<file path="src/rtl/stream_pkg.sv">
// stream_pkg
// Shared helpers for the byte-stream blocks (stream_normalizer, stream_repacker).
//   popcount    : number of set bits in a keep mask (masks up to KEEP_MAX bits,
//                 callers zero-extend narrower masks).
//   cnt_encode  : byte count 1..out_bytes -> out_cnt field (out_bytes maps to 0).
//   cnt_decode  : out_cnt field -> byte count (0 maps back to out_bytes).
package stream_pkg;

    localparam int unsigned KEEP_MAX = 64;

    function automatic int unsigned popcount(input logic [KEEP_MAX-1:0] v);
        int unsigned n;
        n = 0;
        for (int i = 0; i < KEEP_MAX; i++) begin
            if (v[i]) n++;
        end
        return n;
    endfunction

    function automatic int unsigned cnt_encode(input int unsigned n, input int unsigned out_bytes);
        return (n == out_bytes) ? 32'd0 : n;
    endfunction

    function automatic int unsigned cnt_decode(input int unsigned c, input int unsigned out_bytes);
        return (c == 32'd0) ? out_bytes : c;
    endfunction

endpackage

</file>
<file path="src/rtl/stream_keep_compactor.sv">
// stream_keep_compactor
// Combinational compaction of a sparse input beat: the kept bytes are packed to
// the low end of comp_data in ascending index order; the upper bytes are zero.
// Ports:
//   in_data   [IN_BYTES*8]          input bytes, byte i = in_data[i*8+:8]
//   in_keep   [IN_BYTES]            per-byte keep mask (any pattern)
//   comp_data [IN_BYTES*8]          packed kept bytes, lowest byte first
//   comp_cnt  [$clog2(IN_BYTES+1)]  number of kept bytes
module stream_keep_compactor
    import stream_pkg::*;
#(
    parameter int unsigned IN_BYTES = 8
) (
    input  logic [IN_BYTES*8-1:0]          in_data,
    input  logic [IN_BYTES-1:0]            in_keep,
    output logic [IN_BYTES*8-1:0]          comp_data,
    output logic [$clog2(IN_BYTES+1)-1:0]  comp_cnt
);

    localparam int unsigned CW = $clog2(IN_BYTES + 1);

    logic [CW-1:0]       w_pre  [IN_BYTES];   // kept bytes below index i
    logic [CW-1:0]       w_run;
    logic [7:0]          w_byte [IN_BYTES];
    logic [KEEP_MAX-1:0] w_keep_ext;

    // Each output slot j picks the kept input byte whose prefix count equals j.
    // Only one input byte can match, so OR-ing the candidates is a mux.
    always_comb begin
        w_run = '0;
        for (int i = 0; i < IN_BYTES; i++) begin
            w_pre[i] = w_run;
            if (in_keep[i]) w_run = w_run + CW'(1);
        end
        for (int j = 0; j < IN_BYTES; j++) begin
            w_byte[j] = 8'h00;
            for (int i = 0; i < IN_BYTES; i++) begin
                if (in_keep[i] && (w_pre[i] == CW'(j))) begin
                    w_byte[j] = w_byte[j] | in_data[i*8 +: 8];
                end
            end
        end
    end

    genvar g;
    generate
        for (g = 0; g < IN_BYTES; g++) begin : g_pack
            assign comp_data[g*8 +: 8] = w_byte[g];
        end
    endgenerate

    always_comb begin
        w_keep_ext = '0;
        w_keep_ext[IN_BYTES-1:0] = in_keep;
    end

    assign comp_cnt = CW'(popcount(w_keep_ext));

endmodule

</file>
<file path="src/rtl/stream_repacker.sv">
// stream_repacker
// Compacts sparse IN_BYTES-wide beats and repacks the kept bytes into full
// OUT_BYTES-wide words; only the last word of a packet may be partial. The
// output is driven from a register slot.
// Ports:
//   clk, rst_n                 clock, synchronous active-low reset
//   in_data/in_keep/in_last    input beat, per-byte keep mask, end of packet
//   in_valid/in_ready          input handshake (in_ready independent of in_valid)
//   out_data                   packed output word, lowest byte first
//   out_cnt                    bytes in the last word (0 = OUT_BYTES), 0 otherwise
//   out_last                   final word of a packet
//   out_valid/out_ready        output handshake
module stream_repacker
    import stream_pkg::*;
#(
    parameter int unsigned IN_BYTES  = 8,
    parameter int unsigned OUT_BYTES = 4
) (
    input  logic                          clk,
    input  logic                          rst_n,
    input  logic [IN_BYTES*8-1:0]         in_data,
    input  logic [IN_BYTES-1:0]           in_keep,
    input  logic                          in_last,
    input  logic                          in_valid,
    output logic                          in_ready,
    output logic [OUT_BYTES*8-1:0]        out_data,
    output logic [$clog2(OUT_BYTES)-1:0]  out_cnt,
    output logic                          out_last,
    output logic                          out_valid,
    input  logic                          out_ready
);

    localparam int unsigned IN_BITS   = IN_BYTES * 8;
    localparam int unsigned OUT_BITS  = OUT_BYTES * 8;
    localparam int unsigned CNT_BITS  = $clog2(OUT_BYTES);
    localparam int unsigned BUF_BYTES = IN_BYTES + OUT_BYTES;
    localparam int unsigned LW        = $clog2(BUF_BYTES + 1);
    localparam int unsigned CW        = $clog2(IN_BYTES + 1);

    localparam logic [LW-1:0] L_OUT = LW'(OUT_BYTES);
    localparam logic [LW-1:0] L_MAX = LW'(OUT_BYTES - 1 + IN_BYTES);

    logic [7:0]          r_buf [BUF_BYTES];
    logic [LW-1:0]       r_lvl;
    logic                r_flush;
    logic [OUT_BITS-1:0] r_out_data;
    logic [CNT_BITS-1:0] r_out_cnt;
    logic                r_out_last;
    logic                r_out_valid;

    logic [IN_BITS-1:0]  w_comp_data;
    logic [CW-1:0]       w_comp_cnt;
    logic                w_slot_free;
    logic                w_pop_full;
    logic                w_pop_part;
    logic                w_pop;
    logic                w_pop_last;
    logic [LW-1:0]       w_take;
    logic [LW-1:0]       w_lvl_eff;
    logic [LW-1:0]       w_lvl_nxt;
    logic                w_ready;
    logic                w_acc;
    logic [7:0]          w_shift   [BUF_BYTES];
    logic [7:0]          w_buf_nxt [BUF_BYTES];
    logic [OUT_BITS-1:0] w_slot_data;

    stream_keep_compactor #(
        .IN_BYTES (IN_BYTES)
    ) u_compactor (
        .in_data   (in_data),
        .in_keep   (in_keep),
        .comp_data (w_comp_data),
        .comp_cnt  (w_comp_cnt)
    );

    // Pop decision and the level the input side sees after the pop.
    always_comb begin
        w_slot_free = !r_out_valid || out_ready;
        w_pop_full  = w_slot_free && (r_lvl >= L_OUT);
        w_pop_part  = w_slot_free && r_flush && (r_lvl != '0) && (r_lvl < L_OUT);
        w_pop       = w_pop_full || w_pop_part;
        w_pop_last  = w_pop_part || (w_pop_full && r_flush && (r_lvl == L_OUT));
        w_take      = w_pop_full ? L_OUT : r_lvl;
        w_lvl_eff   = w_pop ? (r_lvl - w_take) : r_lvl;
        // flush blocks the next packet until the current last word is in the slot,
        // so packets never share an output word.
        w_ready     = !r_flush && (w_lvl_eff < L_OUT);
        w_acc       = in_valid && w_ready;
        w_lvl_nxt   = w_lvl_eff + (w_acc ? LW'(w_comp_cnt) : '0);
    end

    assign in_ready = w_ready;

    // Shift out the popped word first, then append the compacted beat at lvl_eff.
    // A partial pop empties the buffer, so no shift is needed for it.
    always_comb begin
        for (int b = 0; b < BUF_BYTES; b++) begin
            if (w_pop_full) begin
                w_shift[b] = (b + OUT_BYTES < BUF_BYTES) ? r_buf[(b + OUT_BYTES) % BUF_BYTES] : 8'h00;
            end else begin
                w_shift[b] = r_buf[b];
            end
        end
        for (int b = 0; b < BUF_BYTES; b++) begin
            w_buf_nxt[b] = w_shift[b];
            if (w_acc) begin
                for (int i = 0; i < IN_BYTES; i++) begin
                    if ((LW'(i) < LW'(w_comp_cnt)) && ((w_lvl_eff + LW'(i)) == LW'(b))) begin
                        w_buf_nxt[b] = w_comp_data[i*8 +: 8];
                    end
                end
            end
        end
        w_slot_data = '0;
        for (int j = 0; j < OUT_BYTES; j++) begin
            if (LW'(j) < w_take) w_slot_data[j*8 +: 8] = r_buf[j];
        end
    end

    always_ff @(posedge clk) begin
        if (!rst_n) begin
            r_lvl       <= '0;
            r_flush     <= 1'b0;
            r_out_valid <= 1'b0;
            r_out_last  <= 1'b0;
            r_out_cnt   <= '0;
            r_out_data  <= '0;
        end else begin
            r_lvl <= w_lvl_nxt;
            // An empty flushed packet (lvl==0) has nothing to emit: just drop flush.
            if (w_acc && in_last) begin
                r_flush <= 1'b1;
            end else if (r_flush && (w_pop_last || (r_lvl == '0))) begin
                r_flush <= 1'b0;
            end
            if (w_pop) begin
                r_out_valid <= 1'b1;
                r_out_data  <= w_slot_data;
                r_out_last  <= w_pop_last;
                r_out_cnt   <= CNT_BITS'(cnt_encode(32'(w_take), OUT_BYTES));
            end else if (out_ready) begin
                r_out_valid <= 1'b0;
            end
        end
    end

    // Buffer contents above lvl are don't-care, so the data array has no reset.
    always_ff @(posedge clk) begin
        r_buf <= w_buf_nxt;
    end

    always_ff @(posedge clk) begin
        if (rst_n) begin
            assert (r_lvl <= L_MAX);
        end
    end

    assign out_data  = r_out_data;
    assign out_cnt   = r_out_cnt;
    assign out_last  = r_out_last;
    assign out_valid = r_out_valid;

endmodule

</file>
<file path="config.mk">
export PLATFORM = ihp-sg13g2
export DESIGN_NAME = stream_repacker
export DESIGN_NICKNAME = d
export VERILOG_FILES = /design/src/rtl/stream_pkg.sv /design/src/rtl/stream_keep_compactor.sv /design/src/rtl/stream_repacker.sv
export SDC_FILE = /design/constraint.sdc
export NUM_CORES = 1
export LEC_CHECK = 0
export BUFFER_PORTS_ARGS = -buffer_cell sg13g2_buf_1
export CAP_MARGIN = 5
export CORE_MARGIN = 30
export CORE_UTILIZATION = 57
export CTS_CLUSTER_SIZE = 7
export DETAILED_ROUTE_END_ITERATION = 12
export HOLD_SLACK_MARGIN = 0.05
export PLACE_DENSITY = 0.77
export SYNTH_ARGS = -nofsm -noshare
export SYNTH_HDL_FRONTEND = slang
export SYNTH_SLANG_ARGS = --single-unit
</file>
<file path="constraint.sdc">
create_clock -name clk -period 3.1 [get_ports clk]
set_input_delay 0.62 -clock clk [delete_from_list [all_inputs] [get_ports clk]]
set_output_delay 0.62 -clock clk [all_outputs]
set_load 0.01 [all_outputs]
</file>
==> results of run 1 <==
==> cell families (layout without fill, tap and decap cells) <==
family / after synthesis / after routing / share of synthesized area (%)
xor+xnor: 15 / 15 / 0.804
compound gates: 683 / 683 / 26.5
other cells: 1 / 137 / 0.0268
flops: 137 / 137 / 24.8
buf+inv: 420 / 586 / 13.6
mux: 124 / 124 / 8.31
simple gates: 824 / 824 / 25.9
==> through the flow <==
step	total power, mW	TNS (ns)
floorplan	5.31	0
global placement	6.03	-0.161
detailed placement	6.11	-1.35
CTS	8.34	0
global route	8.75	0
finish	8.46	0
==> synth_stat cells <==
cell,n,area share (%)
sg13g2_nor2b_1,18,0.60
sg13g2_nand3_1,160,5.4
sg13g2_a21o_1,47,2.2
sg13g2_nand2b_1,52,1.7
sg13g2_nor2_2,4,0.16
sg13g2_xor2_1,7,0.38
sg13g2_or4_1,2,0.11
sg13g2_dfrbpq_1,137,25
sg13g2_or3_1,3,0.14
sg13g2_buf_4,40,2.1
sg13g2_and4_1,11,0.59
sg13g2_nor4_2,2,0.16
sg13g2_nor2_1,136,3.6
sg13g2_and2_1,78,2.6
sg13g2_nand2_2,5,0.20
sg13g2_buf_2,80,2.7
sg13g2_tiehi,1,0.027
sg13g2_mux2_1,124,8.3
sg13g2_nor3_1,21,0.70
sg13g2_nand2_1,268,7.2
sg13g2_a221oi_1,104,5.6
sg13g2_o21ai_1,203,6.8
sg13g2_nor4_1,9,0.36
sg13g2_xnor2_1,8,0.43
sg13g2_buf_1,213,5.7
sg13g2_nand4_1,21,0.84
sg13g2_a21oi_2,3,0.16
sg13g2_and3_1,14,0.66
sg13g2_or2_1,6,0.20
sg13g2_inv_1,67,1.3
sg13g2_nand3b_1,14,0.66
sg13g2_a21oi_1,193,6.5
sg13g2_a22oi_1,133,5.3
sg13g2_buf_8,20,1.7
==> registers in the layout (all words and copies together) (netlist names) <==
name / count
out_cnt: 2
out_data: 32
out_last: 1
out_valid: 1
r_buf: 96
r_flush: 1
r_lvl: 4
==> power by group through the flow <==
stage	logic [mW]	registers (mW)	clock network, mW
2_1_floorplan	2.16	3.15	0
3_3_place_gp	2.79	3.24	0
3_5_place_dp	2.85	3.25	0
4_1_cts	2.87	3.24	2.22
5_1_grt	3.17	3.28	2.31
6_report	2.99	3.24	2.22
==> worst max-delay path by stage <==
stage | startpoint | endpoint | slack (ns) | cells after the start
floorplan | in_keep[1] | r_buf[76]$_DFF_P_ | 0.14 | 19
global placement | in_keep[1] | r_buf[44]$_DFF_P_ | -0.06 | 14
detailed placement | in_keep[4] | r_buf[44]$_DFF_P_ | -0.14 | 14
CTS | in_keep[4] | r_buf[45]$_DFF_P_ | 0.27 | 14
global route | in_keep[4] | r_buf[45]$_DFF_P_ | 0.08 | 14
finish | in_keep[4] | r_buf[45]$_DFF_P_ | 0.12 | 14
==> cell type report <==
type,instances,area share (%)
Inverter,67,1.22
Sequential cell,137,22.4
Multi-Input combinational cell,1646,55.7
Clock buffer,49,5.02
Clock inverter,9,0.164
Timing Repair Buffer,461,12.2
Tie cell,137,3.32
==> critical path, cell delays in order <==
cell            delay (ns)
sg13g2_buf_1          0.12
sg13g2_xnor2_1        0.16
sg13g2_xor2_1         0.17
sg13g2_buf_1          0.16
sg13g2_xnor2_1        0.31
sg13g2_xnor2_1        0.16
sg13g2_a21oi_1        0.11
sg13g2_o21ai_1        0.33
sg13g2_a21oi_1        0.36
sg13g2_buf_1          0.20
sg13g2_mux2_1         0.15
sg13g2_mux2_1         0.12
sg13g2_o21ai_1        0.10
sg13g2_a21oi_1        0.12
==> layout by cell type, fill, tap and decap left out <==
cell / netlist / final
sg13g2_a21o_1: 47 / 47
sg13g2_a21oi_1: 193 / 193
sg13g2_a21oi_2: 3 / 3
sg13g2_a221oi_1: 104 / 104
sg13g2_a22oi_1: 133 / 133
sg13g2_and2_1: 78 / 78
sg13g2_and3_1: 14 / 14
sg13g2_and4_1: 11 / 11
sg13g2_buf_1: 213 / 404
sg13g2_buf_16: 0 / 16
sg13g2_buf_2: 80 / 39
sg13g2_buf_4: 40 / 7
sg13g2_buf_8: 20 / 44
sg13g2_dfrbpq_1: 137 / 137
sg13g2_inv_1: 67 / 76
sg13g2_mux2_1: 124 / 124
sg13g2_nand2_1: 268 / 268
sg13g2_nand2_2: 5 / 5
sg13g2_nand2b_1: 52 / 52
sg13g2_nand3_1: 160 / 160
sg13g2_nand3b_1: 14 / 14
sg13g2_nand4_1: 21 / 21
sg13g2_nor2_1: 136 / 136
sg13g2_nor2_2: 4 / 4
sg13g2_nor2b_1: 18 / 18
sg13g2_nor3_1: 21 / 21
sg13g2_nor4_1: 9 / 9
sg13g2_nor4_2: 2 / 2
sg13g2_o21ai_1: 203 / 203
sg13g2_or2_1: 6 / 6
sg13g2_or3_1: 3 / 3
sg13g2_or4_1: 2 / 2
sg13g2_tiehi: 1 / 137
sg13g2_xnor2_1: 8 / 8
sg13g2_xor2_1: 7 / 7
==> routing by layer <==
layer	vias up	wire length [µm]	part of all wire, %
Metal4	359	14900	17
Metal2	8342	33500	38
Metal3	1881	37300	42
Metal5	-	2870	3.2
Metal1	8295	-	-
==> metrics.txt, run 1 <==
grt Metal3 use=23.0%; Core Footprint=46800 µm²; Psw=between 2 and 3 mW; final hold violation count=0; cell area after synthesis=between 20000 and 30000 µm²; peak clock frequency supported by timing=336 MHz; clock buffers created by TritonCTS=49; endpoint of the worst hold-timing path=r_buf[1]$_DFF_P_; reg-to-reg slack, setup=between 0.7 and 0.8 ns; Via-to-Cell Ratio=7.53; path type of the worst setup path=input pin to flip-flop; detailed-placement wirelength estimate=70.1 mm; RSZ-0062 raised after global routing=false; CTS resizes=0; CP Capture Type=flip-flop; final RePlAce weighted congestion=0.747; Metal2 demand-to-capacity share in global routing=31.9%; fraction of power consumed by the clock network=26.2%; flops & latches, synth=137; Filler Cells Inserted=between 2000 and 3000; sequential-to-total area share from yosys stat=24.8%; layout cell share with drive strength beyond 1=4.79%; number of maximum-capacitance violations=0; Startpoint Class=input pin; via total after detailed routing=18877; final core area utilization=63.9%; via count of the first global-routing pass=17217; post-DR wirelength/cell=between 30 and 40 µm; vertical extent of the die=278 µm; setup violation total in the final timing report=0; Worst VDD drop=0.0113 V; post-detailed-routing wire length=88.6 mm; DRC viols=0; TritonCTS sink count=137; master cell of the clock root buffer=sg13g2_buf_8; arrival time of the worst setup path=between 3 and 4 ns; register clock-pin slew on the reported worst setup and hold paths=0.03 ns; TAP cells=0; iteration count of the initial detailed-routing pass=8; Worst Tran Pin Value=between 0.7 and 0.8 ns; horizontal die dimension=278 µm; placed standard-cell area=28400 µm²; time the worst path needs with I/O delays and setup=2.98 ns; dpl cells=approximately 2400; source of the worst register-to-register timing path=r_lvl[2]$_SDFF_PN0_; global route total overflow=0; initial core utilization=slightly below 60%; sequential cell area=6710 µm²; PortBufs=113; power density over the cells=about 280 nW/µm²; H-tree lvl count=5; number of standard cells in the layout, taps in and fillers out=2506; global-route Metal4 utilization=4.26%; Cell Rows=57; Internal Dissipation=5.73 mW; maximum number of pins on one net before global-route repair=17; Area growth syn-to-layout=10.6%; average cell area after synthesis=12.3 µm²; pre-CTS setup slack=-0.144 ns; share of power burned in combinational logic=35.4%; Final Skew=0.0143 ns; warnings from Yosys=1; required arrival time at the worst endpoint=3.33 ns; share of total power in sequential cells=38.3%; setup fix buffers added after clock tree synthesis=0; Syn Inst Count=2204; first-pass GRT wire length=128 mm; insertion delay to the later sink of the worst-skew pair=0.38 ns; Die Footprint=77300 µm²; min-delay worst type=flip-flop to flip-flop; Min Hold Slack=0.276 ns; Most Crowded Layer GR=Metal2; buffer levels on the longest clock path=3; number of cells on the worst hold path=1; TritonCTS clock tree=built; Leakage Power=1190 nW; area of the multi-input gates=approximately 17000 µm²; Period Utilization, post-route=96.1%; Layout Nets=about 2600; depth of the worst register-to-register path=10; final antenna-violating net count=0; post-route worst setup slack=around 0.12 ns; Final Cell Area=30000 µm²; result of the run=finished with violations; number of antenna violations at the first check in global routing=0; critical path fanouts, max=8; Total GRT Usage=14.6%; final slew viol count=0; Initial DRC Count=2498; I/O pin count=114; failing checks=fanout limit; endpoint of the most critical register-to-register path=r_buf[40]$_DFF_P_; Sw Share=32.2%; post-synthesis cell type count=34; cts hold-fix bufs=0; Antenna Cells=0; Hold Startpoint=r_buf[1]$_DFF_P_; max-fanout violation count=1; worst max-slew margin expressed relative to the limit=71.0%
(Power assumes the default switching activity.)
==> inputs of run 2 (changes only) <==
--- a/config.mk
+++ b/config.mk
@@ -7,7 +7,6 @@
 export LEC_CHECK = 0
 export BUFFER_PORTS_ARGS = -buffer_cell sg13g2_buf_1
 export CAP_MARGIN = 5
-export CORE_MARGIN = 30
 export CORE_UTILIZATION = 57
 export CTS_CLUSTER_SIZE = 7
 export DETAILED_ROUTE_END_ITERATION = 12
==> run 2 against run 1 <==
The run still ends with fanout limit unresolved. Register-to-register slack lost 0.04 ns. Utilization decreased by 0.050 points. Wire length down 2.7%. Via count shrank 0.77%. Combinational power about the same. Critical path depth did not move. Largest power group unchanged. Highest routed layer unchanged.
==> metrics.txt, run 2 (same netlist as run 1, synthesis figures left out) <==
worst max-slew margin expressed relative to the limit=73.2%; Die Footprint=64000 µm²; Startpoint Class=input pin; Final Skew=approximately 0.014 ns; clock buffers created by TritonCTS=49; PortBufs=about 110; Hold Startpoint=r_buf[3]$_DFF_P_; horizontal die dimension=253 µm; Cell Rows=57; final hold violation count=0; Leakage Power=1200 nW; global route total overflow=0; post-route worst setup slack=0.178 ns; post-detailed-routing wire length=about 86 mm; H-tree lvl count=5; DRC viols=0; number of maximum-capacitance violations=0; I/O pin count=~110; capturing element of the worst setup path=r_buf[38]$_DFF_P_; launch point of the critical path=in_keep[4]; max-fanout violation count=1; CP Capture Type=flip-flop; via count of the first global-routing pass=17186; failing checks=fanout limit; time the worst path needs with I/O delays and setup=2.92 ns; final RePlAce weighted congestion=about 0.75; endpoint of the most critical register-to-register path=r_buf[55]$_DFF_P_; power density over the cells=282 nW/µm²; RSZ-0062 raised after global routing=false; crit path max-delay cell type=sg13g2_o21ai_1; insertion delay to the later sink of the worst-skew pair=approximately 0.38 ns; Initial DRC Count=2490; leading cell type in the layout, fill and taps excluded=sg13g2_buf_1; first-pass GRT wire length=127 mm; CP Cell Sequence=buf_1, xnor2_1, xor2_1, buf_1, xnor2_1, nor2_1, o21ai_1, buf_1, nand4_1, o21ai_1, buf_2, nand2b_1, a221oi_1, o21ai_1; Area growth syn-to-layout=10.5%; flip-flop count of the largest register, all copies and words added=96; min-delay worst type=flip-flop to flip-flop; initial core utilization=around 58%; via total after detailed routing=18731; number of standard cells in the layout, taps in and fillers out=2502; result of the run=finished with violations; Layout Nets=2572; leading cell types in the layout, fill and taps excluded=387 x sg13g2_buf_1, 268 x sg13g2_nand2_1, 203 x sg13g2_o21ai_1; setup violation total in the final timing report=0; final slew viol count=0; Via-to-Cell Ratio=7.49; Filler Cells Inserted=2577; TritonCTS clock tree=built; Max stage delay on crit path=0.40 ns; arrival time of the worst setup path=3.15 ns; depth of the worst register-to-register path=12; Worst Tran Pin Value=0.673 ns; Period Utilization, post-route=94.2%; layout cell share with drive strength beyond 1=5.32%; number of antenna violations at the first check in global routing=0; setup fix buffers added after clock tree synthesis=0; maximum number of pins on one net before global-route repair=17; Core Footprint=~47000 µm²; dpl cells=2444; Worst VDD drop=0.00591 V; buffer levels on the longest clock path=3; peak clock frequency supported by timing=342 MHz; Biggest register=r_buf; iteration count of the initial detailed-routing pass=7; final antenna-violating net count=0; post-DR wirelength/cell=34.5 µm; TritonCTS sink count=around 140; source of the worst register-to-register timing path=out_valid$_SDFFE_PN0P_; Min Hold Slack=0.278 ns; path type of the worst setup path=input pin to flip-flop; reg-to-reg slack, setup=0.73 ns; required arrival time at the worst endpoint=3.32 ns; pre-CTS setup slack=-0.0768 ns; Antenna Cells=0; Total GRT Usage=17.3%; critical path fanouts, max=7; TAP cells=0; CTS resizes=0; detailed-placement wirelength estimate=just under 70 mm; master cell of the clock root buffer=sg13g2_buf_8; register clock-pin slew on the reported worst setup and hold paths=0.02 ns; cts hold-fix bufs=0; vertical extent of the die=253 µm
run 2: cell types whose count changed in the layout (fill, tap and decap cells not counted), sizes merged:
cell | before | now
buf | 510 | 506
run 2: final cells by class:
| class | instances | area [µm²] | share of cell area (%) |
|---|---|---|---|
| Multi-Input combinational cell | 1646 | 16700 | 55.7 |
| Sequential cell | 137 | 6710 | 22.4 |
| Clock inverter | 9 | 49.0 | 0.164 |
| Clock buffer | 49 | 1500 | 5.03 |
| Tie cell | 137 | 994 | 3.32 |
| Timing Repair Buffer | 457 | 3620 | 12.1 |
| Inverter | 67 | 365 | 1.22 |
run 2: worst min-delay path by stage:
stage | to | cells past startpoint
floorplan | r_buf[7]$_DFF_P_ | 1
global placement | r_buf[3]$_DFF_P_ | 1
detailed placement | r_buf[3]$_DFF_P_ | 1
CTS | out_data[5]$_SDFFE_PN0P_ | 2
global route | r_buf[3]$_DFF_P_ | 1
finish | r_buf[3]$_DFF_P_ | 1
run 2: layer usage:
metal / GRT usage [%] / up-vias / wire (µm)
Metal2: 38.7 / 8323 / 32600
Metal1: - / 8300 / -
Metal4: 4.87 / 261 / 14800
Metal5: 0.749 / - / 2410
Metal3: 26.5 / 1847 / 36300
run 2: stage by stage:
stage | cell area (µm²) | util, % | power [mW] | TNS [ns]
finish | 29900 | 63.9 | 8.45 | 0
global route | 29900 | 63.9 | 8.77 | 0
CTS | 29900 | 63.9 | 8.33 | 0
detailed placement | 28400 | 60.6 | 6.09 | -0.295
global placement | 28400 | 60.6 | 6.01 | 0
floorplan | 28100 | - | 5.31 | 0
run 2: report_power, final:
group          internal, mW  switching (mW)
registers              3.03           0.223
logic                  1.16            1.81
clock network          1.54           0.687
run 2: worst max-delay path: cells and delay by family:
kind	cells	cell delay [ns]
buffers and inverters	4	0.62
AO/OA/AOI/OAI	4	0.79
AND/OR/NAND/NOR	3	0.50
XOR/XNOR	3	0.61
==> inputs of run 3 (changes only) <==
--- a/config.mk
+++ b/config.mk
@@ -7,11 +7,13 @@
 export LEC_CHECK = 0
 export BUFFER_PORTS_ARGS = -buffer_cell sg13g2_buf_1
 export CAP_MARGIN = 5
-export CORE_UTILIZATION = 57
+export CORE_MARGIN = 22
+export CORE_UTILIZATION = 63
 export CTS_CLUSTER_SIZE = 7
 export DETAILED_ROUTE_END_ITERATION = 12
 export HOLD_SLACK_MARGIN = 0.05
-export PLACE_DENSITY = 0.77
+export PLACE_DENSITY = 0.81
 export SYNTH_ARGS = -nofsm -noshare
 export SYNTH_HDL_FRONTEND = slang
+export SYNTH_HIERARCHICAL = 1
 export SYNTH_SLANG_ARGS = --single-unit
==> constraint.sdc (replaced) <==
create_clock -name clk -period 3.28 [get_ports clk]
set_input_delay 0.656 -clock clk [delete_from_list [all_inputs] [get_ports clk]]
set_output_delay 0.656 -clock clk [all_outputs]
set_load 0.01 [all_outputs]
==> run 3 against run 2 <==
The run still ends with fanout limit unresolved. Via count rose by 3.3%. Sequential cell count did not move. Critical path depth rose by 4. Synthesized cell count fell by 2.5%. Largest cell class unchanged. Clock skew rose by 0.015 ns. Largest power group is now combinational cells. Cell count rose by 1.0%. Wire length rose by 4.5%. Hold slack got worse by 0.0059 ns.
==> metrics.txt, run 3 <==
share of power burned in combinational logic=38.1%; horizontal die dimension=249 µm; fraction of power consumed by the clock network=24.8%; global route total overflow=0; CP Capture Type=flip-flop; Initial DRC Count=2663; min-delay worst type=flip-flop to flip-flop; number of antenna violations at the first check in global routing=0; path type of the worst setup path=input pin to flip-flop; critical path fanouts, max=8; vertical extent of the die=about 250 µm; arrival time of the worst setup path=3.40 ns; register clock-pin slew on the reported worst setup and hold paths=0.03 ns; Total GRT Usage=a little under a fifth; DRC viols=0; flip-flop count of the largest register, all copies and words added=96; sequential-to-total area share from yosys stat=between 20% and 30%; xor and xnor fraction of the mapped netlist area=0.825%; post-detailed-routing wire length=approximately 90 mm; master cell of the clock root buffer=sg13g2_buf_8; peak clock frequency supported by timing=317 MHz; library cell with the largest summed area after synthesis=sg13g2_dfrbpq_1; maximum number of pins on one net before global-route repair=17; average cell area after synthesis=12.3 µm²; share of the synthesized area in the top cell type=25.4%; Worst VDD drop=0.00824 V; number of standard cells in the layout, taps in and fillers out=between 2000 and 3000; leading cell type in the layout, fill and taps excluded=sg13g2_buf_1; Period Utilization, post-route=96.1%; dpl cells=2469; Core Footprint=41000 µm²; Worst Tran Pin Value=0.710 ns; share of total power in sequential cells=37.1%; time the worst path needs with I/O delays and setup=3.15 ns; Antenna Cells=0; final slew viol count=0; max-fanout violation count=1; Filler Cells Inserted=2046; flops & latches, synth=137; TritonCTS sink count=137; combinational family with the most area after synthesis=compound AO/OA/AOI/OAI gates; H-tree lvl count=5; most common cell in the netlist=sg13g2_o21ai_1; warnings from Yosys=4; Leakage Power=around 850 nW; required arrival time at the worst endpoint=3.53 ns; Layout Nets=between 2000 and 3000; placed standard-cell area=28300 µm²; layout cell share with drive strength beyond 1=5.18%; Internal Dissipation=approximately 5.6 mW; number of maximum-capacitance violations=0; buffer levels on the longest clock path=3; basic-gate share of the synthesized area counting and, or, nand and nor cells=27.6%; Final Cell Area=29800 µm²; mux contribution to synthesized area=6.53%; setup violation total in the final timing report=0; iteration count of the initial detailed-routing pass=5; RSZ-0062 raised after global routing=false; cts hold-fix bufs=0; Power Total=8.56 mW; Sw Share=35.0%; setup fix buffers added after clock tree synthesis=0; final RePlAce weighted congestion=0.708; via total after detailed routing=19346; post-synthesis cell type count=38; post-DR wirelength/cell=35.6 µm; Area growth syn-to-layout=13.0%; Final Skew=0.0290 ns; post-route worst setup slack=0.129 ns; leading cell types in the layout, fill and taps excluded=387 x sg13g2_buf_1, 308 x sg13g2_o21ai_1, 282 x sg13g2_nand2_1; result of the run=finished with violations; PortBufs=113; TritonCTS clock tree=built; pre-CTS setup slack=-0.0382 ns; final hold violation count=0; final core area utilization=72.8%; first-pass GRT wire length=roughly 130 mm; power density over the cells=287 nW/µm²; Startpoint Class=input pin; TAP cells=0; Biggest register=r_buf; initial core utilization=approximately 64%; most area-consuming cells after synthesis=sg13g2_dfrbpq_1 25%, sg13g2_o21ai_1 11%, sg13g2_nand2_1 7.8%; insertion delay to the later sink of the worst-skew pair=0.39 ns; Syn Inst Count=2148; failing checks=fanout limit; worst max-slew margin expressed relative to the limit=71.7%; final antenna-violating net count=0; Psw=3.00 mW; area fraction in compound gates after synthesis=29.6%; I/O pin count=114; clock buffers created by TritonCTS=between 40 and 50; Die Footprint=61800 µm²; detailed-placement wirelength estimate=69.8 mm; cell area after synthesis=26400 µm²; Cell Rows=53; via count of the first global-routing pass=17803; CTS resizes=0; primary flip-flop cell chosen by synthesis mapping=sg13g2_dfrbpq_1; Via-to-Cell Ratio=around 7.7; Commonest cells post-synth=308 x sg13g2_o21ai_1, 282 x sg13g2_nand2_1, 187 x sg13g2_a21oi_1
==> run 3: cell count changes after synthesis, sizes merged, moves of 7 or more <==
cell / before / now
or2: 6 / 13
nor3: 21 / 51
a22oi: 133 / 118
o21ai: 203 / 308
mux2: 124 / 95
nand3: 160 / 127
a221oi: 104 / 87
buf: 353 / 238
and4: 11 / 1
nand2: 273 / 285
==> run 3: cell type report <==
type	count	area [µm²]	share of cell area (%)
Tie cell	137	994	3.33
Multi-Input combinational cell	1707	17000	57.1
Sequential cell	137	6710	22.5
Clock buffer	49	1500	5.04
Timing Repair Buffer	423	3190	10.7
Inverter	65	356	1.19
Clock inverter	9	49.0	0.164
==> run 3: logic make-up (layout without fill, tap and decap cells) <==
family / after synthesis / after routing
and+or+nand+nor: 838 / 838
AOI/OAI and AO/OA: 759 / 759
DFF: 137 / 137
muxes: 95 / 95
other: 1 / 137
xor gates and xnor gates: 15 / 15
buffers and inverters: 303 / 546
==> run 3: power groups by stage <==
stage                     sequential, mW  combinational (mW)  clock (mW)
after floorplan                     3.04                2.23           0
after global placement              3.17                2.99           0
after detailed placement            3.18                3.06           0
after CTS                           3.16                3.11        2.12
after global routing                3.20                3.44        2.20
final                               3.18                3.27        2.12
==> run 3: worst paths after layout <==
| kind | from | end | cells past startpoint | slack [ns] |
|---|---|---|---|---|
| min reg2reg | r_buf[4]$_DFF_P_ | r_buf[4]$_DFF_P_ | 1 | 0.27 |
| min | r_buf[4]$_DFF_P_ | r_buf[4]$_DFF_P_ | 1 | 0.27 |
| max reg2reg | out_valid$_SDFFE_PN0P_ | r_buf[92]$_DFF_P_ | 8 | 1.00 |
| max | in_keep[3] | r_buf[44]$_DFF_P_ | 18 | 0.13 |
==> run 3: critical path, stage by stage <==
cell and delay [ns]:
sg13g2_buf_1 0.12, sg13g2_buf_2 0.14, sg13g2_or3_1 0.16, sg13g2_a22oi_1 0.13, sg13g2_a22oi_1 0.09, sg13g2_a21oi_1 0.21, sg13g2_nor2_2 0.12, sg13g2_nor4_1 0.17
sg13g2_or4_1 0.22, sg13g2_buf_1 0.18, sg13g2_nand2_1 0.18, sg13g2_nand2_2 0.15, sg13g2_buf_1 0.11, sg13g2_nand2_1 0.07, sg13g2_nor2_1 0.33, sg13g2_nor4_1 0.14
sg13g2_a21oi_1 0.13, sg13g2_o21ai_1 0.09
==> run 3: per-stage QoR <==
stage	TNS, ns	hold WS (ns)
6_report	0	0.272
5_1_grt	0	0.288
4_1_cts	0	0.276
3_5_place_dp	-0.164	0.267
3_3_place_gp	0	0.264
2_1_floorplan	0	0.254
==> run 3: metal layers <==
metal | wire (µm) | GRT usage, % | up-vias
Metal1 | - | - | 8406
Metal2 | 33200 | 41.6 | 8448
Metal3 | 37000 | 28.2 | 2174
Metal4 | 15700 | 5.33 | 318
Metal5 | 4160 | 2.01 | -
